--- src/rtl/open_scan_ctrl.sv ---
// ---------------------------------------------------------------------------
// open_scan_ctrl
//   Scan sequencer for a 4-digit multiplexed 7-segment display that shows the
//   letters O, P, E, N. It produces the letter select S for the downstream
//   letter decoder and a matching active-low one-hot digit enable DIG. It
//   supports start/stop control, an optional frame-count limit with a DONE
//   pulse, and blinking of the whole display.
//
// Ports
//   CLK     in   1            system clock, rising edge
//   RST     in   1            asynchronous reset, active-high
//   START   in   1            pulse: begin scanning (honoured in IDLE only)
//   STOP    in   1            pulse: abort scan, return to IDLE
//   BLINK   in   1            level: blank display on alternate blink phases
//   FRAMES  in   FRAME_WIDTH  frames to show before auto-stop; 0 = no limit
//   S       out  2            letter select (0=O, 1=P, 2=E, 3=N)
//   DIG     out  4            digit enables, active-low; DIG[3] = leftmost
//   BUSY    out  1            1 while scanning
//   DONE    out  1            one-cycle pulse when auto-stop completes
//
// All outputs are registered; their next values are built from the next
// state so that S and DIG always change together on the same edge.
// ---------------------------------------------------------------------------
module open_scan_ctrl #(
   parameter int DIV_WIDTH    = 16,
   parameter int DIV_MAX      = 49999,
   parameter int FRAME_WIDTH  = 8,
   parameter int BLINK_FRAMES = 64
) (
   input  logic                   CLK,
   input  logic                   RST,
   input  logic                   START,
   input  logic                   STOP,
   input  logic                   BLINK,
   input  logic [FRAME_WIDTH-1:0] FRAMES,
   output logic [1:0]             S,
   output logic [3:0]             DIG,
   output logic                   BUSY,
   output logic                   DONE
);

   // Width of the frames-within-blink-half-period counter (at least 1 bit).
   localparam int BF_W = (BLINK_FRAMES > 1) ? $clog2(BLINK_FRAMES) : 1;

   typedef enum logic [0:0] {
      ST_IDLE = 1'b0,
      ST_SCAN = 1'b1
   } state_t;

   state_t                 state_q, state_d;
   logic [DIV_WIDTH-1:0]   div_q, div_d;
   logic [1:0]             s_q, s_d;
   logic [FRAME_WIDTH-1:0] frame_q, frame_d;
   logic [FRAME_WIDTH-1:0] limit_q, limit_d;
   logic [BF_W-1:0]        bf_q, bf_d;
   logic                   blink_q, blink_d;
   logic [3:0]             dig_q, dig_d;
   logic                   busy_q, busy_d;
   logic                   done_q, done_d;

   logic                   tick_s;
   logic                   wrap_s;
   logic                   bf_last_s;
   logic                   auto_stop_s;

   // State register.
   always_ff @(posedge CLK or posedge RST) begin
      if (RST) begin
         state_q <= ST_IDLE;
      end else begin
         state_q <= state_d;
      end
   end

   // Next-state logic: slot tick, frame wrap, auto-stop detection.
   always_comb begin
      tick_s      = (state_q == ST_SCAN) && (div_q == DIV_WIDTH'(DIV_MAX));
      wrap_s      = tick_s && (s_q == 2'd3);
      bf_last_s   = (bf_q == BF_W'(BLINK_FRAMES - 1));
      // The wrap that completes frame number "limit" ends the run.
      auto_stop_s = wrap_s && (limit_q != {FRAME_WIDTH{1'b0}}) &&
                    ((frame_q + FRAME_WIDTH'(1)) == limit_q);
      state_d     = state_q;
      case (state_q)
         ST_IDLE: state_d = (START && !STOP) ? ST_SCAN : ST_IDLE;
         ST_SCAN: state_d = (STOP || auto_stop_s) ? ST_IDLE : ST_SCAN;
         default: state_d = ST_IDLE;
      endcase
   end

   // Output and counter next values; IDLE values are the defaults.
   always_comb begin
      div_d   = {DIV_WIDTH{1'b0}};
      s_d     = 2'd0;
      frame_d = {FRAME_WIDTH{1'b0}};
      bf_d    = {BF_W{1'b0}};
      blink_d = 1'b0;
      limit_d = limit_q;
      dig_d   = 4'b1111;
      busy_d  = 1'b0;
      done_d  = 1'b0;
      if (state_d == ST_SCAN) begin
         busy_d = 1'b1;
         if (state_q == ST_IDLE) begin
            // Entering SCAN: counters start from zero, limit is captured.
            limit_d = FRAMES;
         end else begin
            div_d   = tick_s ? {DIV_WIDTH{1'b0}} : (div_q + DIV_WIDTH'(1));
            s_d     = tick_s ? (s_q + 2'd1) : s_q;
            frame_d = wrap_s ? (frame_q + FRAME_WIDTH'(1)) : frame_q;
            bf_d    = wrap_s ? (bf_last_s ? {BF_W{1'b0}} : (bf_q + BF_W'(1))) : bf_q;
            blink_d = (wrap_s && bf_last_s) ? ~blink_q : blink_q;
         end
         // Select keeps advancing while blanked; only the enables are gated.
         dig_d = (BLINK && blink_d) ? 4'b1111 : ~(4'b1000 >> s_d);
      end else begin
         // A coincident STOP suppresses the completion pulse.
         done_d = auto_stop_s && !STOP;
      end
   end

   // Counter and output registers.
   always_ff @(posedge CLK or posedge RST) begin
      if (RST) begin
         div_q   <= {DIV_WIDTH{1'b0}};
         s_q     <= 2'd0;
         frame_q <= {FRAME_WIDTH{1'b0}};
         limit_q <= {FRAME_WIDTH{1'b0}};
         bf_q    <= {BF_W{1'b0}};
         blink_q <= 1'b0;
         dig_q   <= 4'b1111;
         busy_q  <= 1'b0;
         done_q  <= 1'b0;
      end else begin
         div_q   <= div_d;
         s_q     <= s_d;
         frame_q <= frame_d;
         limit_q <= limit_d;
         bf_q    <= bf_d;
         blink_q <= blink_d;
         dig_q   <= dig_d;
         busy_q  <= busy_d;
         done_q  <= done_d;
      end
   end

   assign S    = s_q;
   assign DIG  = dig_q;
   assign BUSY = busy_q;
   assign DONE = done_q;

endmodule

--- config.mk ---
export PLATFORM = asap7
export DESIGN_NAME = open_scan_ctrl
export DESIGN_NICKNAME = d
export VERILOG_FILES = /design/src/rtl/open_scan_ctrl.sv
export SDC_FILE = /design/constraint.sdc
export NUM_CORES = 1
export LEC_CHECK = 0
export BUFFER_PORTS_ARGS = -buffer_cell BUFx4_ASAP7_75t_R
export CAP_MARGIN = 25
export CORE_ASPECT_RATIO = 0.7
export CORE_MARGIN = 1
export CORE_UTILIZATION = 45
export CORNER = WC
export CTS_CLUSTER_SIZE = 28
export DETAILED_ROUTE_END_ITERATION = 8
export PLACE_DENSITY = 0.64
export RECOVER_POWER = 25
export SLEW_MARGIN = 10
export SYNTH_ARGS = -nofsm -noshare
export SYNTH_HDL_FRONTEND = slang
export SYNTH_SLANG_ARGS = --single-unit
export TNS_END_PERCENT = 30
--- constraint.sdc ---
# times in ps, capacitances in fF
create_clock -name CLK -period 990 [get_ports CLK]
set_clock_uncertainty 15 [all_clocks]
set_input_delay 0 -clock CLK [delete_from_list [all_inputs] [get_ports CLK]]
set_output_delay 0 -clock CLK [all_outputs]
set_load 2 [all_outputs]
==> results.yml, run 1 <==
cts:
  clkSinkCount: 47
  htreeDepth: 2
  cts_resized: 0
  cts_buffer_depth: 2
  cts_root_buffer: "BUFx4"
  insertion_delay_ps: 86
  cts_tree: "built"
  cts_buffers: 5
  clk_pin_slew_ps: 45
hold_path:
  hp-class: "primary input to flip-flop"
  hold_depth: 4
pwr:
  power_switching_mw: 0.0251
  swShare_pct: 34.1
  pwr-share-comb_pct: 23.5
  power_density_nw_per_um2: 1560
  p_int_mw: 0.0481
  clkPwrFrac_pct: 31.6
  vdd_drop_max_v: 0.00114
  leakage_nw: 466
  p_seq_share_pct: 44.8
critical_path:
  worstPathRequired_ps: 1032
  reg2reg_depth: 7
  crit_path_frequent_cell: "AND4x1"
  crit_type: "flip-flop to flip-flop"
  rrSetupSlack_ps: 322
  slowest_delay_ps: 152
  path_cells: "OR5x1 > OR2x2 > XNOR2x2 > AND4x1 > OAI21x1 > BUFx2 > AND4x1"
  end_kind: "flip-flop"
  critical_path.max_fanout: 20
  crit_cells: 7
  worstSetupStartpoint: "frame_q[0]"
  cp-endpoint: "div_q[14]"
  slowest_stage: "DFFASRHQNx1"
  arrival_ps: 710
  path_delay_family: "simple AND/OR/NAND/NOR gates"
  critPathLaunchType: "flip-flop"
  reg2reg_to: "div_q[14]"
  crit_buf_inv: 1
  r2r-start: "frame_q[0]"
detailed_routing:
  wl_m4_um: 52
  wl_per_cell_um: 1.76
  drc_errors: 0
  drt_iter0_drc: 48
  antenna_left: 0
  dr_total_vias: 2745
  wl_m2_um: 328
  m3WireLength_um: 329
  routed_wl_um: 727
  viasPerCell: 6.63
  first_pass_iters: 3
floorplanning:
  start_util_pct: 46.8
  die_x_um: 13.1
  dieArea_um2: 129
  rows: 28
  die_h_um: 9.80
  coreArea_um2: 83.7
  ios: 21
timing:
  worstMarginPinSlew_ps: 233
  clock.fmax_mhz: 1500
  drv_slew: 0
  finalSetupTns_ps: 0
  relSlewSlack_pct: 27.2
  setup_viol: 0
  finalHoldViolCount: 0
  finalCriticalPeriod_ps: 668
  finalCritPeriodShare_pct: 67.5
  grt_setup_unrepaired: "no"
placement:
  dpl_cell_area_um2: 44.0
  port_buffers: 20
  gp_congestion: 0.512
  hpwl_um: 519
status:
  status: "complete, no violations"
logic_synthesis:
  synth_cells: 260
  seq_area_frac_synth_pct: 45.5
  synth-main-ff-cell: "DFFASRHQNx1"
  syn_area_per_cell_um2: 0.151
  synth_seq_cells: 47
  yosysWarnings: 1
  synth_area_um2: 39.1
  synthDistinctLibCells: 24
  synth-async-reset-ratio_pct: 100
finish:
  area_growth_pct: 20.9
  antenna_cells: 0
  seqCellArea_um2: 17.8
  multi_input_area_um2: 19.3
  final_area_um2: 47.3
  finish.utilization_pct: 56.5
  nets: 370
  nFillCells: 451
  drive_gt1_share_pct: 33.2
global_routing:
  grt.total_usage_pct: 7.10
  grt_max_degree: 30
  gr-total-overflow: 0
  grt_pass1_vias: 2504
  grt_pass1_wl_mm: 1.18
run:
  max_cap_viol_count: 0
## layout make-up
| cell class | instances | share of cell area (%) |
|---|---|---|
| clock buffer | 5 | 1.08 |
| clock inverter | 3 | 0.493 |
| inverter | 24 | 2.22 |
| multi-input combinational | 175 | 40.7 |
| sequential | 47 | 37.7 |
| tap | 56 | 3.45 |
| tie | 47 | 4.35 |
| timing repair buffer | 57 | 10.0 |
## worst min-delay path: cells and delay by family
family	cells	cell delay (ps)
AO/OA/AOI/OAI	1	21
AND/OR/NAND/NOR	1	24
buffers and inverters	2	53
## Yosys cell counts, drive strengths merged (4+ instances only)
library cell | count | area, um2
AND2 | 9 | 0.787
AND3 | 27 | 2.36
AND4 | 4 | 0.408
BUF | 13 | 0.948
DFFASRHQN | 47 | 17.8
INV | 24 | 1.05
NAND2 | 21 | 1.84
NOR3 | 5 | 0.802
OA21 | 9 | 0.919
OAI21 | 14 | 1.63
OR2 | 4 | 0.350
OR3 | 15 | 1.31
OR4 | 10 | 1.02
OR5 | 14 | 1.63
XNOR2 | 14 | 2.25
XOR2 | 14 | 2.25
## power groups by stage
stage / combinational, mW / sequential [mW] / clock (mW)
final: 0.0173 / 0.0330 / 0.0233
after global placement: 0.0144 / 0.0339 / 0
after global routing: 0.0182 / 0.0332 / 0.0249
after CTS: 0.0172 / 0.0330 / 0.0235
after floorplan: 0.0125 / 0.0334 / 0
after detailed placement: 0.0145 / 0.0339 / 0
## kinds of logic after synthesis
logic type / synth area share (%)
AO/OA/AOI/OAI: 9.95
flip-flops: 45.5
other: 0.112
AND/OR/NAND/NOR: 27.8
buffers and inverters: 5.10
XOR/XNOR: 11.5
## routing by layer
layer | up-vias | part of all wire (%) | track usage [%]
M2 | 1567 | 45 | 18.6
M7 | - | 0 | 0
M5 | 0 | 2.2 | 1.76
M6 | 0 | 0 | 0
M1 | 1048 | - | -
M3 | 113 | 45 | 12.5
M4 | 17 | 7.2 | 2.00
## worst min path at each step
stage | from | endpoint
2_1_floorplan | STOP | DONE
3_3_place_gp | STOP | DONE
3_5_place_dp | STOP | DONE
4_1_cts | STOP | DIG[3]
5_1_grt | BLINK | DIG[1]
6_report | STOP | DIG[3]
## state kept, by name, indices dropped and copies added (netlist names), 2 cells and up
name	cells
div_q	16
S	2
frame_q	8
limit_q	8
bf_q	6
DIG	4
## through the flow
step	worst slack (ps)	hold slack (ps)	total power [mW]	instances
6_report	322	2.24	0.0737	414
5_1_grt	307	0.284	0.0763	414
4_1_cts	328	2.43	0.0737	414
3_5_place_dp	335	35.0	0.0484	371
3_3_place_gp	345	34.8	0.0484	371
2_1_floorplan	388	-8.34	0.0459	306
## layout by cell type, fill, tap and decap left out, types with 4 or more instances in the layout
master | Yosys | final
OR4x1 | 10 | 10
OR2x2 | 4 | 4
OA21x2 | 9 | 9
OR3x1 | 15 | 15
NAND2x1 | 21 | 21
XNOR2x2 | 14 | 14
OR5x1 | 14 | 14
TIEHIx1 | 1 | 47
OAI21x1 | 14 | 14
INVx1 | 24 | 24
AND4x1 | 4 | 4
DFFASRHQNx1 | 47 | 47
AND2x2 | 9 | 9
XOR2x2 | 14 | 14
NOR3x1 | 5 | 5
BUFx4 | 0 | 25
BUFx2 | 13 | 37
AND3x1 | 27 | 27
## what timing repair did
action	4_1_cts	5_1_grt
setup buffers	0	0
hold buffers	35	0
endpoints found under the hold margin	32	0
setup endpoints to repair	0	0
Note: power is estimated with default switching activity, not from simulation.
==> inputs of run 2 (changes only) <==
--- a/config.mk
+++ b/config.mk
@@ -5,6 +5,7 @@
 export SDC_FILE = /design/constraint.sdc
 export NUM_CORES = 1
 export LEC_CHECK = 0
+export ABC_AREA = 1
 export BUFFER_PORTS_ARGS = -buffer_cell BUFx4_ASAP7_75t_R
 export CAP_MARGIN = 25
 export CORE_ASPECT_RATIO = 0.7
==> constraint.sdc (replaced) <==
# times in ps, capacitances in fF
create_clock -name CLK -period 640 [get_ports CLK]
set_clock_uncertainty 15 [all_clocks]
set_input_delay 0 -clock CLK [delete_from_list [all_inputs] [get_ports CLK]]
set_output_delay 0 -clock CLK [all_outputs]
set_load 2 [all_outputs]
==> results.yml, run 2 <==
detailed_routing:
  wl_per_cell_um: 1.42
  antenna_left: 0
  wl_m4_um: 41
  routed_wl_um: 752
  viasPerCell: 5.73
  drt_iter0_drc: 51
  drc_errors: 0
  dr_total_vias: 3023
  first_pass_iters: 3
  wl_m2_um: 371
  m3WireLength_um: 320
floorplanning:
  dieArea_um2: 151
  die_h_um: 10.6
  die_x_um: 14.3
  rows: 31
  start_util_pct: 46.3
  ios: 21
  coreArea_um2: 102
critical_path:
  path_delay_family: "simple AND/OR/NAND/NOR gates"
  reg2reg_depth: 12
  path_cells: "NOR2x1 > NAND2x2 > NOR2x1 > NAND2x1 > NOR2x1 > NAND2x1 > OAI21x1 > AOI21x1 > AOI21x1 > BUFx2 > NAND2x1 > BUFx2"
  slowest_delay_ps: 112
  r2r-start: "div_q[0]"
  worstPathRequired_ps: 681
  end_kind: "flip-flop"
  critPathLaunchType: "flip-flop"
  crit_type: "flip-flop to flip-flop"
  arrival_ps: 615
  crit_buf_inv: 2
  critical_path.max_fanout: 6
  rrSetupSlack_ps: 66
  worstSetupStartpoint: "div_q[0]"
  slowest_stage: "DFFASRHQNx1"
  reg2reg_to: "DIG[1]"
finish:
  nets: 478
  antenna_cells: 0
  layout_commonest_cell: "NOR2x1"
  area_growth_pct: 20.0
  finish.utilization_pct: 55.6
  largest-register: "div_q"
  top_regs: "div_q: 16 flops, frame_q: 8 flops, limit_q: 8 flops"
  final_cell_mix: "NOR2x1, NAND2x1, DFFASRHQNx1, TIEHIx1, INVx1"
  drive_gt1_share_pct: 27.9
  largest_register_ffs: 16
pwr:
  leakage_nw: 567
  power_mw: 0.115
  vdd_drop_max_v: 0.000764
  power_density_nw_per_um2: 2030
timing:
  worstMarginPinSlew_ps: 252
  finalCritPeriodShare_pct: 89.6
  clock.fmax_mhz: 1740
  timing.final.ws_setup_ps: 66.4
  setup_viol: 0
  finalCriticalPeriod_ps: 574
  relSlewSlack_pct: 21.3
  grt_setup_unrepaired: "no"
  finalHoldViolCount: 0
  finalSetupTns_ps: 0
  drv_slew: 0
cts:
  cts_root_buffer: "BUFx4"
  insertion_delay_ps: 85
  clk_pin_slew_ps: 40
  cts_setup_buffers: 0
  cts_buffer_depth: 2
  clkSinkCount: 47
  htreeDepth: 2
  cts_buffers: 5
  cts_tree: "built"
logic_synthesis:
  synth-main-ff-cell: "DFFASRHQNx1"
  synth_xor_area_share_pct: 9.82
  syn_area_per_cell_um2: 0.134
  synth-compound-area-share_pct: 9.18
  yosys-top-cells-count: "NOR2x1, NAND2x1, DFFASRHQNx1, INVx1, XOR2x2"
  yosysWarnings: 1
  yosysTopAreaCell: "DFFASRHQNx1"
  synth_comb_area_leader: "simple AND/OR/NAND/NOR gates"
  synth_cells: 353
  synthMostInstantiatedCell: "NOR2x1"
  synth-async-reset-ratio_pct: 100
  seq_area_frac_synth_pct: 37.6
  ys_top_cells_by_area: "DFFASRHQNx1, NOR2x1, NAND2x1, XOR2x2, INVx1"
  synth_seq_cells: 47
  synth_area_um2: 47.3
  synthDistinctLibCells: 25
  synthAdderAreaFrac_pct: 0
  synth_top_cell_area_share_pct: 37.6
  synthSimpleGateAreaFrac_pct: 37.1
global_routing:
  grt_pass1_vias: 2811
  grt.total_usage_pct: 6.72
  grt_pass1_wl_mm: 1.31
  grt_max_degree: 36
  gr-total-overflow: 0
placement:
  hpwl_um: 578
  port_buffers: 20
  gp_congestion: 0.576
  pre_cts_ws_ps: 77.7
hold_path:
  whs_endpoint: "frame_q[6]"
  hp-class: "primary input to flip-flop"
  hold_depth: 6
  hold_start: "STOP"
status:
  status: "complete, no violations"
run:
  max_cap_viol_count: 0
## run 2: cell types whose count changed in the layout (fill, tap and decap cells not counted), sizes merged, moves of 11 or more
cell   change
NAND2     +36
INV       +22
BUF       +12
OR5       -14
OR3       -12
NOR2      +74
AND3      -17
AOI21     +11
NAND3     +12
## run 2: cells by family (layout without fill, tap and decap cells)
group,after synthesis,count (layout)
AOI/OAI and AO/OA,41,41
other,1,47
and+or+nand+nor,179,179
xor gates and xnor gates,29,29
DFF,47,47
buffers and inverters,56,123
## run 2: final cells by class
type / instances / area, um2
Clock inverter: 1 / 0.0875
Sequential cell: 47 / 17.8
Clock buffer: 7 / 0.787
Fill cell: 584 / 45.3
Multi-Input combinational cell: 249 / 26.6
Tap cell: 62 / 1.81
Timing Repair Buffer: 67 / 5.61
Inverter: 48 / 2.11
Tie cell: 47 / 2.06
## run 2: how the worst max path moves through the flow
stage,cells after the start,end
after floorplan,10,bf_q[3]
after global placement,12,div_q[1]
after detailed placement,12,div_q[3]
after CTS,12,DIG[1]
after global routing,12,div_q[3]
final,12,DIG[1]
## run 2: per-layer routing
| layer | GRT usage, % | part of all wire (%) |
|---|---|---|
| M2 | 17.6 | 49 |
| M3 | 11.8 | 43 |
| M4 | 1.73 | 5.5 |
| M5 | 1.83 | 2.5 |
| M6 | 0 | 0 |
| M7 | 0 | 0 |
## run 2: where the power goes
group | switching (mW) | total [mW] | leakage (nW) | internal [mW]
Combinational | 0.0133 | 0.0267 | 459 | 0.0129
Sequential | 0.00355 | 0.0485 | 93.9 | 0.0449
Clock | 0.0218 | 0.0399 | 14.9 | 0.0180
Total | 0.0387 | 0.115 | 567 | 0.0758
## run 2: worst register-to-register path, stage by stage, from the launching register on
cell and delay, ps:
DFFASRHQNx1 112, NOR2x1 48, NAND2x2 48, NOR2x1 35, NAND2x1 40, NOR2x1 47
NAND2x1 32, OAI21x1 21, AOI21x1 46, AOI21x1 24, BUFx2 33, NAND2x1 14
BUFx2 30
## run 2: per-stage QoR
| step | std cells | area, um2 | hold WS [ps] |
|---|---|---|---|
| detailed placement | 481 | 53.2 | 23.4 |
| global placement | 481 | 53.2 | 24.0 |
| finish | 528 | 56.8 | 7.50 |
| floorplan | 399 | 49.4 | -8.86 |
| CTS | 527 | 56.8 | 0.304 |
| global route | 528 | 56.8 | 8.83 |
## run 2: what timing repair did
item	in CTS	in global routing
hold buffers	38	1
hold endpoints to repair	86	1
gates resized for setup	0	0
==> inputs of run 3 (changes only) <==
--- a/config.mk
+++ b/config.mk
@@ -10,11 +10,11 @@
 export CAP_MARGIN = 25
 export CORE_ASPECT_RATIO = 0.7
 export CORE_MARGIN = 1
-export CORE_UTILIZATION = 45
+export CORE_UTILIZATION = 61
 export CORNER = WC
 export CTS_CLUSTER_SIZE = 28
 export DETAILED_ROUTE_END_ITERATION = 8
-export PLACE_DENSITY = 0.64
+export PLACE_DENSITY = 0.82
 export RECOVER_POWER = 25
 export SLEW_MARGIN = 10
 export SYNTH_ARGS = -nofsm -noshare
==> results.yml, run 3 (synthesized netlist as in run 2, its figures left out) <==
finish:
  multi_input_area_um2: 26.6
  seqCellArea_um2: 17.8
  top_regs: "div_q: 16 flops, frame_q: 8 flops, limit_q: 8 flops"
  antenna_cells: 0
  largest_register_ffs: 16
  layout_commonest_cell: "NOR2x1"
  largest-register: "div_q"
  nFillCells: 399
  area_growth_pct: 18.9
  final_cell_mix: "NOR2x1, NAND2x1, BUFx2"
  drive_gt1_share_pct: 27.7
  nets: 477
detailed_routing:
  antenna_left: 0
  dr_total_vias: 3144
  drc_errors: 0
  first_pass_iters: 2
  drt_iter0_drc: 44
  viasPerCell: 6.06
  wl_m4_um: 76
  m3WireLength_um: 385
  wl_per_cell_um: 1.52
  wl_m2_um: 310
  routed_wl_um: 790
placement:
  gp_congestion: 0.595
  port_buffers: 20
  hpwl_um: 591
floorplanning:
  rows: 27
  ios: 21
  die_h_um: 9.37
  start_util_pct: 62.0
  coreArea_um2: 76.4
  die_x_um: 12.5
  dieArea_um2: 117
timing:
  finalCriticalPeriod_ps: 587
  finalCritPeriodShare_pct: 91.7
  setup_viol: 0
  worstMarginPinSlew_ps: 461
  drv_slew: 34
  relSlewSlack_pct: -44.0
  finalHoldViolCount: 0
  grt_setup_unrepaired: "no"
  hold_slack_ps: 5.87
  clock.fmax_mhz: 1700
  finalSetupTns_ps: 0
run:
  max_cap_viol_count: 0
global_routing:
  use_m3_pct: 17.4
  grt_pass1_wl_mm: 1.32
  grt_max_degree: 34
  grt_pass1_vias: 2960
  gr-max-usage-layer: "M2"
  m4_usage_pct: 1.82
  globalRoutem2Util_pct: 21.6
  gr-total-overflow: 0
  grt.total_usage_pct: 8.77
cts:
  cts_buffers: 5
  htreeDepth: 2
  cts_root_buffer: "BUFx2"
  cts_buffer_depth: 2
  insertion_delay_ps: 86
  clkSinkCount: 47
  cts_tree: "built"
  clk_pin_slew_ps: 69
status:
  violations: "max-slew violations"
  status: "complete, but fails checks"
critical_path:
  crit_type: "flip-flop to flip-flop"
  cp-endpoint: "div_q[3]"
  worstPathRequired_ps: 682
  arrival_ps: 629
  crit_buf_inv: 2
  end_kind: "flip-flop"
  slowest_delay_ps: 136
  rrSetupSlack_ps: 53
  critPathLaunchType: "flip-flop"
  worstSetupStartpoint: "div_q[10]"
  critical_path.max_fanout: 30
  slowest_stage: "DFFASRHQNx1"
  reg2reg_depth: 10
  path_cells: "INVx1 > NOR2x1 > NAND2x1 > NOR3x1 > NAND3x1 > NOR2x1 > NAND3x1 > OAI21x1 > BUFx6f > NOR2x1"
  r2r-start: "div_q[10]"
  reg2reg_to: "div_q[3]"
  crit_path_frequent_cell: "NOR2x1"
  path_delay_family: "simple AND/OR/NAND/NOR gates"
  crit_cells: 10
hold_path:
  hp-class: "primary input to flip-flop"
pwr:
  vdd_drop_max_v: 0.00113
  leakage_nw: 559
  power_density_nw_per_um2: 1960
[run 3: cell types whose count changed in the layout (fill, tap and decap cells not counted), sizes merged]
cell  change
INV       +1
BUF       -2
[run 3: worst min-delay path by stage]
| stage | startpoint | cells past startpoint | slack, ps | to |
|---|---|---|---|---|
| final | FRAMES[5] | 5 | 6 | limit_q[5] |
| after global routing | FRAMES[7] | 5 | 0.6 | limit_q[7] |
| after CTS | FRAMES[1] | 5 | 3 | limit_q[1] |
| after detailed placement | FRAMES[2] | 2 | 34 | limit_q[2] |
| after global placement | FRAMES[2] | 2 | 33 | limit_q[2] |
| after floorplan | BLINK | 2 | -9 | DIG[0] |
[run 3: where the power goes]
group | leakage, nW | total, mW | internal (mW) | switching, mW
Clock | 11.2 | 0.0351 | 0.0121 | 0.0230
Sequential | 93.9 | 0.0485 | 0.0448 | 0.00355
Combinational | 453 | 0.0270 | 0.0130 | 0.0136
[run 3: routing by layer]
layer  part of all wire (%)  up-vias
M7                        0        -
M6                        0        0
M5                      2.2        0
M4                      9.6       16
M3                       49      169
M2                       39     1708
M1                        -     1251
[run 3: final cells by class]
type,count,share of cell area (%)
Sequential cell,47,31.6
Inverter,48,3.75
Clock buffer,6,0.958
Tie cell,47,3.65
Tap cell,54,2.80
Timing Repair Buffer,66,9.71
Clock inverter,2,0.337
Multi-Input combinational cell,249,47.2
[run 3: worst min-delay path, cell delays in order]
cell and delay, ps:
BUFx2 23, BUFx4 37, BUFx2 28, AO21x1 29, BUFx2 27
[run 3: timing repair]
action,CTS,global route
setup buffers,0,0
hold buffers,38,4
hold endpoints to repair,79,4
resized for setup,0,0
[run 3: stage by stage]
| stage | util, % | power (mW) | setup WS (ps) | area (um2) | cells |
|---|---|---|---|---|---|
| final | 73.7 | 0.111 | 53.2 | 56.3 | 519 |
| after global routing | 73.7 | 0.114 | 30.1 | 56.3 | 519 |
| after CTS | 73.4 | 0.110 | 59.6 | 56.0 | 515 |
| after detailed placement | 68.8 | 0.0719 | 70.2 | 52.5 | 469 |
| after global placement | 68.8 | 0.0716 | 78.0 | 52.5 | 469 |
| after floorplan | - | 0.0680 | 127 | 49.4 | 399 |
